<file path="config.mk">
export PLATFORM = asap7
export DESIGN_NAME = hazard_bypass_unit
export DESIGN_NICKNAME = d
export VERILOG_FILES = /design/src/rtl/hazard_bypass_unit_pkg.sv /design/src/rtl/hazard_sat_counter.sv /design/src/rtl/hazard_bypass_unit.sv
export SDC_FILE = /design/constraint.sdc
export NUM_CORES = 1
export LEC_CHECK = 0
export BUFFER_PORTS_ARGS = -buffer_cell BUFx2_ASAP7_75t_R
export CAP_MARGIN = 20
export CORE_MARGIN = 1
export CORE_UTILIZATION = 55
export CORNER = WC
export DETAILED_ROUTE_END_ITERATION = 12
export PLACE_DENSITY = 0.93
export RECOVER_POWER = 100
export SKIP_CTS_REPAIR_TIMING = 1
export SYNTH_ARGS = -nofsm -noshare
export SYNTH_HDL_FRONTEND = slang
export SYNTH_SLANG_ARGS = --single-unit
</file>
<file path="constraint.sdc">
# times in ps, capacitances in fF
create_clock -name clk -period 1555 [get_ports clk]
set_clock_uncertainty 10 [all_clocks]
set_input_delay 233.25 -clock clk [delete_from_list [all_inputs] [get_ports clk]]
set_output_delay 233.25 -clock clk [all_outputs]
set_load 2 [all_outputs]
</file>
<file path="src/rtl/hazard_bypass_unit_pkg.sv">
// rtl/hazard_bypass_unit_pkg.sv - shared bypass select codes, FSM states and select priority helper
package hazard_bypass_unit_pkg;

  localparam logic [1:0] BYP_REG   = 2'b00;
  localparam logic [1:0] BYP_EXMEM = 2'b01;
  localparam logic [1:0] BYP_MEMWR = 2'b10;

  typedef enum logic {
    ST_RUN    = 1'b0,
    ST_LSTALL = 1'b1
  } hz_state_e;

  // Youngest producer wins: an Ex-stage match shadows a Mem-stage match.
  function automatic logic [1:0] byp_pick(input logic ex_hit, input logic mem_hit);
    logic [1:0] sel;
    sel = BYP_REG;
    if (ex_hit)
      sel = BYP_EXMEM;
    else if (mem_hit)
      sel = BYP_MEMWR;
    return sel;
  endfunction

endpackage

</file>
<file path="src/rtl/hazard_sat_counter.sv">
// rtl/hazard_sat_counter.sv - saturating event counter with freeze input
module hazard_sat_counter #(
  parameter int CNT_W = 16
) (
  input  logic             clk,
  input  logic             rst,
  input  logic             inc,
  input  logic             hold,
  output logic [CNT_W-1:0] cnt
);

  localparam logic [CNT_W-1:0] CNT_ONE = CNT_W'(1);
  localparam logic [CNT_W-1:0] CNT_MAX = {CNT_W{1'b1}};

  always_ff @(posedge clk or posedge rst) begin
    if (rst)
      cnt <= '0;
    else if (!hold && inc && (cnt != CNT_MAX))
      cnt <= cnt + CNT_ONE;
  end

endmodule

</file>
<file path="src/rtl/hazard_bypass_unit.sv">
// rtl/hazard_bypass_unit.sv - forwarding select, load-use stall and branch flush control
module hazard_bypass_unit #(
  parameter int REG_AW = 5,
  parameter int CNT_W  = 16
) (
  input  logic              clk,
  input  logic              rst,
  input  logic [REG_AW-1:0] Rs_Id,
  input  logic [REG_AW-1:0] Rt_Id,
  input  logic              UseRs_Id,
  input  logic              UseRt_Id,
  input  logic [REG_AW-1:0] Reg_Target_Ex,
  input  logic              RegWr_Ex,
  input  logic              MemToReg_Ex,
  input  logic              BrTaken_Ex,
  input  logic              Jump_Ex,
  input  logic              Stall_Ext,
  output logic [1:0]        ALUSrcA_ByPassing,
  output logic [1:0]        ALUSrcB_ByPassing,
  output logic              Stall_PC,
  output logic              Stall_IfId,
  output logic              Bubble_IdEx,
  output logic              Flush_IfId,
  output logic [CNT_W-1:0]  Stall_Cnt,
  output logic [CNT_W-1:0]  Flush_Cnt
);
  import hazard_bypass_unit_pkg::*;

  hz_state_e         state;
  logic [REG_AW-1:0] mem_dst;
  logic              mem_wr;
  logic              ex_alu_wr, ex_load_wr;
  logic              flush, lu, active, stall_req, flush_req;
  logic [1:0]        next_sel_a, next_sel_b;

  // Register 0 is hardwired, so it never matches a producer.
  function automatic logic src_hit(input logic use_x, input logic [REG_AW-1:0] x,
                                   input logic wr, input logic [REG_AW-1:0] dst);
    return use_x & wr & (x != '0) & (x == dst);
  endfunction

  assign ex_alu_wr  = RegWr_Ex & ~MemToReg_Ex;
  assign ex_load_wr = RegWr_Ex & MemToReg_Ex;

  assign next_sel_a = byp_pick(src_hit(UseRs_Id, Rs_Id, ex_alu_wr, Reg_Target_Ex),
                               src_hit(UseRs_Id, Rs_Id, mem_wr, mem_dst));
  assign next_sel_b = byp_pick(src_hit(UseRt_Id, Rt_Id, ex_alu_wr, Reg_Target_Ex),
                               src_hit(UseRt_Id, Rt_Id, mem_wr, mem_dst));

  assign lu    = src_hit(UseRs_Id, Rs_Id, ex_load_wr, Reg_Target_Ex)
               | src_hit(UseRt_Id, Rt_Id, ex_load_wr, Reg_Target_Ex);
  assign flush = BrTaken_Ex | Jump_Ex;

  // A frozen pipeline or a reset in progress silences every control output.
  assign active    = ~rst & ~Stall_Ext;
  assign flush_req = active & flush;
  assign stall_req = active & ~flush & lu & (state == ST_RUN);

  assign Stall_PC    = stall_req;
  assign Stall_IfId  = stall_req;
  assign Bubble_IdEx = stall_req | flush_req;
  assign Flush_IfId  = flush_req;

  always_ff @(posedge clk or posedge rst) begin
    if (rst) begin
      state             <= ST_RUN;
      mem_dst           <= '0;
      mem_wr            <= 1'b0;
      ALUSrcA_ByPassing <= BYP_REG;
      ALUSrcB_ByPassing <= BYP_REG;
    end else if (!Stall_Ext) begin
      mem_dst           <= Reg_Target_Ex;
      mem_wr            <= RegWr_Ex & (Reg_Target_Ex != '0);
      ALUSrcA_ByPassing <= Bubble_IdEx ? BYP_REG : next_sel_a;
      ALUSrcB_ByPassing <= Bubble_IdEx ? BYP_REG : next_sel_b;
      // The held consumer picks up the load from Mem one cycle later via the Mem-match path.
      case (state)
        ST_RUN:    if (stall_req) state <= ST_LSTALL;
        ST_LSTALL: state <= ST_RUN;
        default:   state <= ST_RUN;
      endcase
    end
  end

  hazard_sat_counter #(.CNT_W(CNT_W)) u_stall_cnt (
    .clk  (clk),
    .rst  (rst),
    .inc  (stall_req),
    .hold (Stall_Ext),
    .cnt  (Stall_Cnt)
  );

  hazard_sat_counter #(.CNT_W(CNT_W)) u_flush_cnt (
    .clk  (clk),
    .rst  (rst),
    .inc  (flush_req),
    .hold (Stall_Ext),
    .cnt  (Flush_Cnt)
  );

endmodule
</file>
==> impl_metrics.yaml, run 1 <==
flow_run:
  max-cap-violations: 0
setup_path:
  cp.arrival_ps: 671
  critical_path_class: "in -> out"
  critical_path_required_ps: 1312
  cp_max_fo: 19
  endpoint_kind: "output port"
  startpoint_type: "primary input"
cts:
  clock_path_buffers: 2
  clock-sinks: 43
  tritoncts: "done"
  htree_levels: 2
  cts_buffers: 5
  clockRootBuffer: "BUFx2"
  clkTransAtPathRegs_ps: 58
  clk_latency_ps: 81
drt:
  routed_wirelength_um: 693
  viasPerCell: 6.356
  num_vias: 2606
  drc: 0
  drt-initial-drc-count: 82
  postRouteAntennaNets: 0
  avgRoutedWirePerCell_um: 1.690
  first_pass_iters: 3
cells_and_area:
  fin_nets: 374
  final_cells: 410
  diodes: 0
  fin_util_pct: 67.99
  drive_above_1_share_pct: 34.29
  syn2layout_area_growth_pct: 20.97
  nFillCells: 345
  final_cell_mix: "70 x BUFx2, 44 x INVx1, 43 x DFFASRHQNx1, 43 x TIEHIx1, 24 x XNOR2x2"
  mostFrequentLayoutCell: "BUFx2"
  seq_area_um2: 16.30
  multi_input_area_um2: 17.88
placed_design:
  routabilityCongestion: 0.5483
  placedCellCount: 403
  port_buffers: 63
  dpl.hpwl_um: 550.1
global_route:
  grt_max_degree: 27
  grt_pass1_vias: 2441
  grt-ovfl-total: 0
  grt_pass1_wl_mm: 1.116
  grt_util_all_layers_pct: 8.461
min_path:
  holdCritPathClass: "reg -> reg"
timing:
  finalSetupViolCount: 0
  finalCritPeriodShare_pct: 58.82
  worst_pin_slew_ps: 252.5
  fmax_ghz: 1.093
  hold_violations: 0
  fin_crit_ps: 914.7
  final-max-slew-violation-count: 0
  hold_slack_ps: 75.25
  rsz0062_at_grt: "false"
  tns_ps: 0
  worst_slew_margin_rel_pct: 21.10
die:
  core_area_um2: 66.05
  initial_utilization_pct: 56.20
  die_h_um: 10.22
  die_area_um2: 104.3
  die_x_um: 10.22
  num_rows: 30
  ioPinCount: 64
outcome:
  status: "complete, no violations"
pwr:
  power_leakage_nw: 427.0
  power_density_nw_per_um2: 1339
  p_total_w: 0.00006012
  peakVddDrop_mv: 0.3658
synth:
  yosysUniqueCellTypes: 25
  netlist_area_um2: 37.12
  synth_area_per_cell_um2: 0.1485
  yosys_warnings: 1
  ys_ff_latch: 43
  syn_inst: 250
  ys_seq_area_share_pct: 43.91
## final cells by class
cell class	count	share of cell area (%)
tie	43	4.188
clock buffer	6	0.9740
sequential	43	36.30
tap	60	3.896
inverter	44	4.286
clock inverter	1	0.1623
timing repair buffer	64	10.39
multi-input combinational	149	39.81
## report_power, final
group	leakage, nW	internal (W)	switching, W	total (W)
Clock	6.72	0.00000330	0.00000793	0.0000112
Sequential	112	0.0000252	0.00000363	0.0000289
Combinational	309	0.0000101	0.00000953	0.0000200
## registers in the layout (all words and copies together) (netlist names)
register / count
ALUSrcA_ByPassing: 2
ALUSrcB_ByPassing: 2
mem_dst: 5
mem_wr: 1
state: 1
u_flush_cnt.cnt: 16
u_stall_cnt.cnt: 16
## per-stage QoR
stage | setup slack, ps | cell area, um2
2_1_floorplan | 629.0 | 38.96
3_3_place_gp | 682.2 | 44.41
3_5_place_dp | 676.7 | 44.41
4_1_cts | 675.4 | 44.92
5_1_grt | 624.9 | 44.91
6_report | 640.3 | 44.91
## path summary, 6_finish.rpt
path	slack [ps]	startpoint	cells past startpoint	to
min reg2reg	75	state	1	state
max reg2reg	1012	u_stall_cnt.cnt[0]	5	u_stall_cnt.cnt[10]
min in group asynchronous	201	rst	2	state
min	75	state	1	state
max in group asynchronous	1138	rst	3	u_stall_cnt.cnt[15]
max	640	rst	6	Stall_PC
## worst max-delay path, stage by stage
cell	delay, ps
BUFx2	26
INVx1	114
AND4x1	162
NAND2x1	61
INVx1	34
BUFx2	39
## cells in the mapped netlist
cell         number  area share, %
AND2x2            8            1.9
AND3x1           10            2.4
AND4x1            8            2.2
AND5x1           11            3.5
AO21x1            4           0.94
AO32x1            5            1.6
AOI21x1           1           0.31
BUFx2            11            2.2
BUFx3             2           0.47
DFFASRHQNx1      43             44
INVx1            44            5.2
NAND2x1           9            2.1
NAND3x1           1           0.43
NOR2x1            8            1.9
NOR3x1            2           0.86
OA21x2            6            1.6
OAI21x1           5            1.6
OR2x2             1           0.24
OR3x1             8            1.9
OR4x1            11            3.0
OR5x1             6            1.9
TIEHIx1           1           0.12
XNOR2x1          11            5.2
XNOR2x2          24             10
XOR2x2           10            4.3
## per-layer routing
| metal | wire length, um | share of wire [%] | track usage (%) | vias to the layer above |
|---|---|---|---|---|
| M7 | 0 | 0 | 0 | - |
| M6 | 0 | 0 | 0 | 0 |
| M5 | 39 | 5.6 | 3.086 | 0 |
| M4 | 81 | 12 | 3.446 | 39 |
| M3 | 335 | 48 | 16.64 | 184 |
| M2 | 236 | 34 | 18.45 | 1409 |
| M1 | - | - | - | 974 |
## kinds of logic after synthesis
group                  synth area share [%]
AO/OA/AOI/OAI                         6.049
XOR/XNOR                              19.87
buffers and inverters                 7.816
flip-flops                            43.91
other                                0.1178
AND/OR/NAND/NOR                       22.23
No activity file was read; power rests on OpenSTA's default activity.
==> run 2, diff against run 1 <==
--- a/config.mk
+++ b/config.mk
@@ -5,13 +5,14 @@
 export SDC_FILE = /design/constraint.sdc
 export NUM_CORES = 1
 export LEC_CHECK = 0
+export ABC_AREA = 1
 export BUFFER_PORTS_ARGS = -buffer_cell BUFx2_ASAP7_75t_R
 export CAP_MARGIN = 20
 export CORE_MARGIN = 1
-export CORE_UTILIZATION = 55
+export CORE_UTILIZATION = 51
 export CORNER = WC
 export DETAILED_ROUTE_END_ITERATION = 12
-export PLACE_DENSITY = 0.93
+export PLACE_DENSITY = 0.9
 export RECOVER_POWER = 100
 export SKIP_CTS_REPAIR_TIMING = 1
 export SYNTH_ARGS = -nofsm -noshare
==> constraint.sdc (replaced) <==
# times in ps, capacitances in fF
create_clock -name clk -period 835 [get_ports clk]
set_clock_uncertainty 10 [all_clocks]
set_input_delay 125.25 -clock clk [delete_from_list [all_inputs] [get_ports clk]]
set_output_delay 125.25 -clock clk [all_outputs]
set_load 2 [all_outputs]
==> impl_metrics.yaml, run 2 <==
outcome:
  status: "complete, no violations"
die:
  die_h_um: 11.32
  ioPinCount: 64
  num_rows: 34
  initial_utilization_pct: 52.00
  die_area_um2: 128.2
  core_area_um2: 85.26
  die_x_um: 11.32
setup_path:
  cp.arrival_ps: 735
  critical_path_class: "reg -> reg"
  critical_path_required_ps: 898
  cp_max_fo: 14
  startpoint_type: "flop"
  path_common_cell: "NOR2x1"
  endpoint_kind: "flop"
  worst_path_max_delay_cell: "NOR2x1"
  cpLargestDelayFamily: "simple AND/OR/NAND/NOR gates"
  slowest_delay_ps: 122
  crit_chain: "NOR2x1, NAND3x2, NOR3x2, NAND2x1, NOR2x1, NOR2x1, INVx1, OAI21x1"
  path_buf_inv: 1
placed_design:
  place_ws_ps: 250.1
  dpl_cell_area_um2: 52.18
  routabilityCongestion: 0.5483
  dpl.hpwl_um: 644.8
  port_buffers: 63
synth:
  syn_inst: 316
  ys_seq_area_share_pct: 36.76
  synth.top_cell.area_share_pct: 36.76
  synth_area_leaders: "DFFASRHQNx1 37%, OAI21x1 12%, XOR2x2 9.4%, NOR2x1 6.1%, NAND2x1 5.9%"
  async_flop_share_pct: 100.0
  netlist_area_um2: 44.34
  synth_flop_cell: "DFFASRHQNx1"
  synth_common_cells: "50 x INVx1, 45 x OAI21x1, 43 x DFFASRHQNx1"
  yosys_warnings: 1
  ys_ff_latch: 43
  yosysUniqueCellTypes: 32
  yosysTopAreaCell: "DFFASRHQNx1"
  synth_most_common_cell: "INVx1"
  synth_area_per_cell_um2: 0.1403
cts:
  clock_path_buffers: 2
  tritoncts: "done"
  htree_levels: 2
  clockRootBuffer: "BUFx2"
  cts_buffers: 5
  clk_latency_ps: 83
  clkTransAtPathRegs_ps: 60
  clock-sinks: 43
global_route:
  grt.m3_usage_pct: 17.03
  gr-usage-m2_pct: 16.69
  grt-ovfl-total: 0
  grt_max_degree: 24
  busiest_layer: "M3"
  grt_pass1_wl_mm: 1.316
  grt_pass1_vias: 2904
  grt_util_all_layers_pct: 7.962
  grt_util_m4_pct: 3.180
pwr:
  power_density_nw_per_um2: 1847
  power_leakage_nw: 538.8
  peakVddDrop_mv: 0.7080
  p_total_w: 0.00009677
timing:
  worst_slew_margin_rel_pct: 10.08
  finalCritPeriodShare_pct: 80.44
  finalSetupViolCount: 0
  final-max-slew-violation-count: 0
  setup_ws_ps: 163.3
  fmax_ghz: 1.489
  rsz0062_at_grt: "false"
  tns_ps: 0
  fin_crit_ps: 671.7
  hold_violations: 0
  worst_pin_slew_ps: 287.7
  hold_slack_ps: 65.15
drt:
  drt-initial-drc-count: 27
  drc: 0
  first_pass_iters: 2
  viasPerCell: 5.819
  num_vias: 2863
  postRouteAntennaNets: 0
  avgRoutedWirePerCell_um: 1.561
  routed_wirelength_um: 768
cells_and_area:
  top_regs: "u_flush_cnt.cnt: 16 flops, u_stall_cnt.cnt: 16 flops, mem_dst: 5 flops"
  syn2layout_area_growth_pct: 18.18
  final_cell_mix: "72 x BUFx2, 56 x INVx1, 45 x OAI21x1"
  drive_above_1_share_pct: 29.48
  mostFrequentLayoutCell: "BUFx2"
  diodes: 0
  fin_nets: 448
  postLayoutCellArea_um2: 52.40
min_path:
  holdCritPathClass: "in -> reg"
flow_run:
  max-cap-violations: 0
[run 2: changes by cell type in the layout (fill, tap and decap cells not counted), moves of 10 or more]
cell / delta
AND5x1: -11
INVx1: +12
NAND2x1: +22
NOR2x1: +25
OAI21x1: +40
OR4x1: -11
XNOR2x1: -10
XNOR2x2: -15
XOR2x2: +16
[run 2: worst paths after layout]
| kind | from | end | slack, ps | cells after the start |
|---|---|---|---|---|
| worst max-delay path | u_stall_cnt.cnt[0] | u_stall_cnt.cnt[8] | 163 | 8 |
| worst min-delay path | Reg_Target_Ex[2] | mem_dst[2] | 65 | 2 |
| worst max register to register | u_stall_cnt.cnt[0] | u_stall_cnt.cnt[8] | 163 | 8 |
| worst min register to register | u_stall_cnt.cnt[15] | u_stall_cnt.cnt[15] | 71 | 1 |
| max in group asynchronous | rst | u_flush_cnt.cnt[10] | 506 | 3 |
| min in group asynchronous | rst | mem_dst[3] | 107 | 2 |
[run 2: worst reg2reg max path: cells and delay by family (launching register included)]
kind / cells / stage delay [ps]
buffers and inverters: 1 / 120
AO/OA/AOI/OAI: 1 / 38
AND/OR/NAND/NOR: 6 / 375
flip-flops: 1 / 120
[run 2: area by class of cell]
cell class	instances	area (um2)
clock buffer	6	0.4374
clock inverter	1	0.07290
fill	473	32.86
inverter	58	2.566
multi-input combinational	207	24.35
sequential	43	16.30
tap	68	1.983
tie	43	1.881
timing repair buffer	66	4.811
[run 2: through the flow]
step,cells,utilization (%)
5_1_grt,492,61.46
3_5_place_dp,485,61.20
6_report,492,61.46
3_3_place_gp,485,61.20
4_1_cts,492,61.80
2_1_floorplan,358,-
[run 2: kinds of logic after synthesis]
family	after synthesis	synth area share, %
xor gates and xnor gates	36	13.05
other	1	0.09865
and+or+nand+nor	103	24.73
buffers and inverters	65	7.826
DFF	43	36.76
AOI/OAI and AO/OA	68	17.53
[run 2: power by group]
part | internal (W) | total, W | switching [W]
clock | 0.00000615 | 0.0000212 | 0.0000150
combinational | 0.0000155 | 0.0000335 | 0.0000176
sequential | 0.0000375 | 0.0000421 | 0.00000449
[run 2: layer usage]
layer | wire length [um] | part of all wire (%)
M3 | 401 | 52
M2 | 272 | 35
M4 | 71 | 9.2
M7 | 0 | 0
M5 | 22 | 2.9
M6 | 0 | 0
==> run 3, diff against run 2 <==
--- a/config.mk
+++ b/config.mk
@@ -9,10 +9,10 @@
 export BUFFER_PORTS_ARGS = -buffer_cell BUFx2_ASAP7_75t_R
 export CAP_MARGIN = 20
 export CORE_MARGIN = 1
-export CORE_UTILIZATION = 51
+export CORE_UTILIZATION = 55
 export CORNER = WC
 export DETAILED_ROUTE_END_ITERATION = 12
-export PLACE_DENSITY = 0.9
+export PLACE_DENSITY = 0.92
 export RECOVER_POWER = 100
 export SKIP_CTS_REPAIR_TIMING = 1
 export SYNTH_ARGS = -nofsm -noshare
==> constraint.sdc (replaced) <==
# times in ps, capacitances in fF
create_clock -name clk -period 670 [get_ports clk]
set_clock_uncertainty 10 [all_clocks]
set_input_delay 100.5 -clock clk [delete_from_list [all_inputs] [get_ports clk]]
set_output_delay 100.5 -clock clk [all_outputs]
set_load 2 [all_outputs]
==> impl_metrics.yaml, run 3 (synthesis results as in run 2) <==
timing:
  hold_violations: 0
  tns_ps: 0
  worst_slew_margin_rel_pct: -18.20
  fin_crit_ps: 558.1
  finalSetupViolCount: 0
  rsz0062_at_grt: "false"
  fmax_ghz: 1.792
  worst_pin_slew_ps: 378.2
  final-max-slew-violation-count: 30
  finalCritPeriodShare_pct: 83.30
  setup_ws_ps: 111.9
drt:
  route.m3.wl_um: 411
  first_pass_iters: 2
  viasPerCell: 6.159
  num_vias: 3018
  avgRoutedWirePerCell_um: 1.600
  drt-m2-wl_um: 274
  highest_layer: "M5"
  postRouteAntennaNets: 0
  drt-initial-drc-count: 87
  routed_wirelength_um: 784
  drc: 0
  wl_m4_um: 77
cts:
  tritoncts: "done"
  cts_buffers: 5
  clock_path_buffers: 2
  clkTransAtPathRegs_ps: 62
  clock-sinks: 43
  clk_latency_ps: 83
  htree_levels: 2
  clockRootBuffer: "BUFx2"
min_path:
  hold_end: "mem_dst[2]"
  min_from: "Reg_Target_Ex[2]"
  holdPathStages: 2
  holdCritPathClass: "in -> reg"
placed_design:
  place_ws_ps: 151.2
  dpl.hpwl_um: 646.7
  port_buffers: 63
  routabilityCongestion: 0.5302
cells_and_area:
  diodes: 0
  mostFrequentLayoutCell: "BUFx2"
  nFillCells: 433
  fin_nets: 449
  multi_input_area_um2: 24.28
  syn2layout_area_growth_pct: 18.45
  final_cell_mix: "73 x BUFx2, 56 x INVx1, 45 x OAI21x1"
  top_regs: "u_flush_cnt.cnt: 16 flops, u_stall_cnt.cnt: 16 flops, mem_dst: 5 flops"
  seq_area_um2: 16.30
  drive_above_1_share_pct: 29.81
die:
  die_h_um: 10.98
  core_area_um2: 76.98
  die_x_um: 10.98
  num_rows: 32
  die_area_um2: 120.5
  ioPinCount: 64
  initial_utilization_pct: 57.60
global_route:
  grt_pass1_wl_mm: 1.333
  grt_pass1_vias: 2943
  grt-ovfl-total: 0
  grt_max_degree: 30
  grt_util_all_layers_pct: 8.327
pwr:
  peakVddDrop_mv: 0.8909
  power_leakage_nw: 547.4
  p_total_w: 0.0001265
  power_density_nw_per_um2: 2409
setup_path:
  endpoint_kind: "flop"
  critical_path_required_ps: 717
  critical_path_class: "reg -> reg"
  reg2reg_to: "u_flush_cnt.cnt[14]"
  r2r_setup_slack_ps: 112
  r2r-start: "u_flush_cnt.cnt[0]"
  cp.arrival_ps: 605
  cp_max_fo: 10
  worst-r2r-cell-count: 8
  startpoint_type: "flop"
outcome:
  violations: "slew limit"
  status: "complete, but fails checks"
flow_run:
  max-cap-violations: 0
[run 3: worst max-delay path by stage]
stage / endpoint / startpoint / cells past startpoint / slack, ps
6_report: u_flush_cnt.cnt[14] / u_flush_cnt.cnt[0] / 8 / 112
5_1_grt: u_flush_cnt.cnt[14] / u_flush_cnt.cnt[0] / 8 / 92
4_1_cts: u_flush_cnt.cnt[0] / u_flush_cnt.cnt[0] / 7 / 149
3_5_place_dp: u_flush_cnt.cnt[0] / u_flush_cnt.cnt[0] / 7 / 151
3_3_place_gp: u_flush_cnt.cnt[0] / u_flush_cnt.cnt[0] / 7 / 156
2_1_floorplan: Stall_PC / Rt_Id[2] / 6 / 185
[run 3: area by class of cell]
type                    instances  share of cell area, %
multi-input cells             207                  46.22
flip-flops and latches         43                  31.04
repair buffers                 67                  9.300
inverters                      58                  4.914
tie cells                      43                  3.581
well taps                      64                  3.554
clock buffers                   7                  1.222
clock inverters                 1                 0.1666
[run 3: power breakdown]
group / switching (W) / internal, W
sequential: 0.00000554 / 0.0000468
combinational: 0.0000221 / 0.0000193
clock: 0.0000195 / 0.0000127
total: 0.0000472 / 0.0000788
[run 3: per-stage QoR]
stage | util, % | hold slack, ps | cells | area [um2]
after floorplan | - | 68.20 | 358 | 46.17
after global placement | 67.82 | 70.31 | 482 | 52.21
after detailed placement | 67.82 | 72.48 | 482 | 52.21
after CTS | 68.77 | 37.90 | 490 | 52.94
after global routing | 68.22 | 34.76 | 490 | 52.52
final | 68.22 | 38.74 | 490 | 52.52
[run 3: critical path, stage by stage, from the launching register on]
cell and delay [ps]:
DFFASRHQNx1 135, NOR2x2 36, NAND3x1 35, NOR3x1 49, NAND3x2 32, OAI21x1 84
BUFx2 93, NOR2x1 36, NOR2x1 20
[run 3: layer usage]
layer  GRT usage, %  up-vias
M1                -     1159
M2            17.96     1655
M3            17.63      173
M4            3.138       31
M5            1.749        0
M6                0        0
M7                0        -
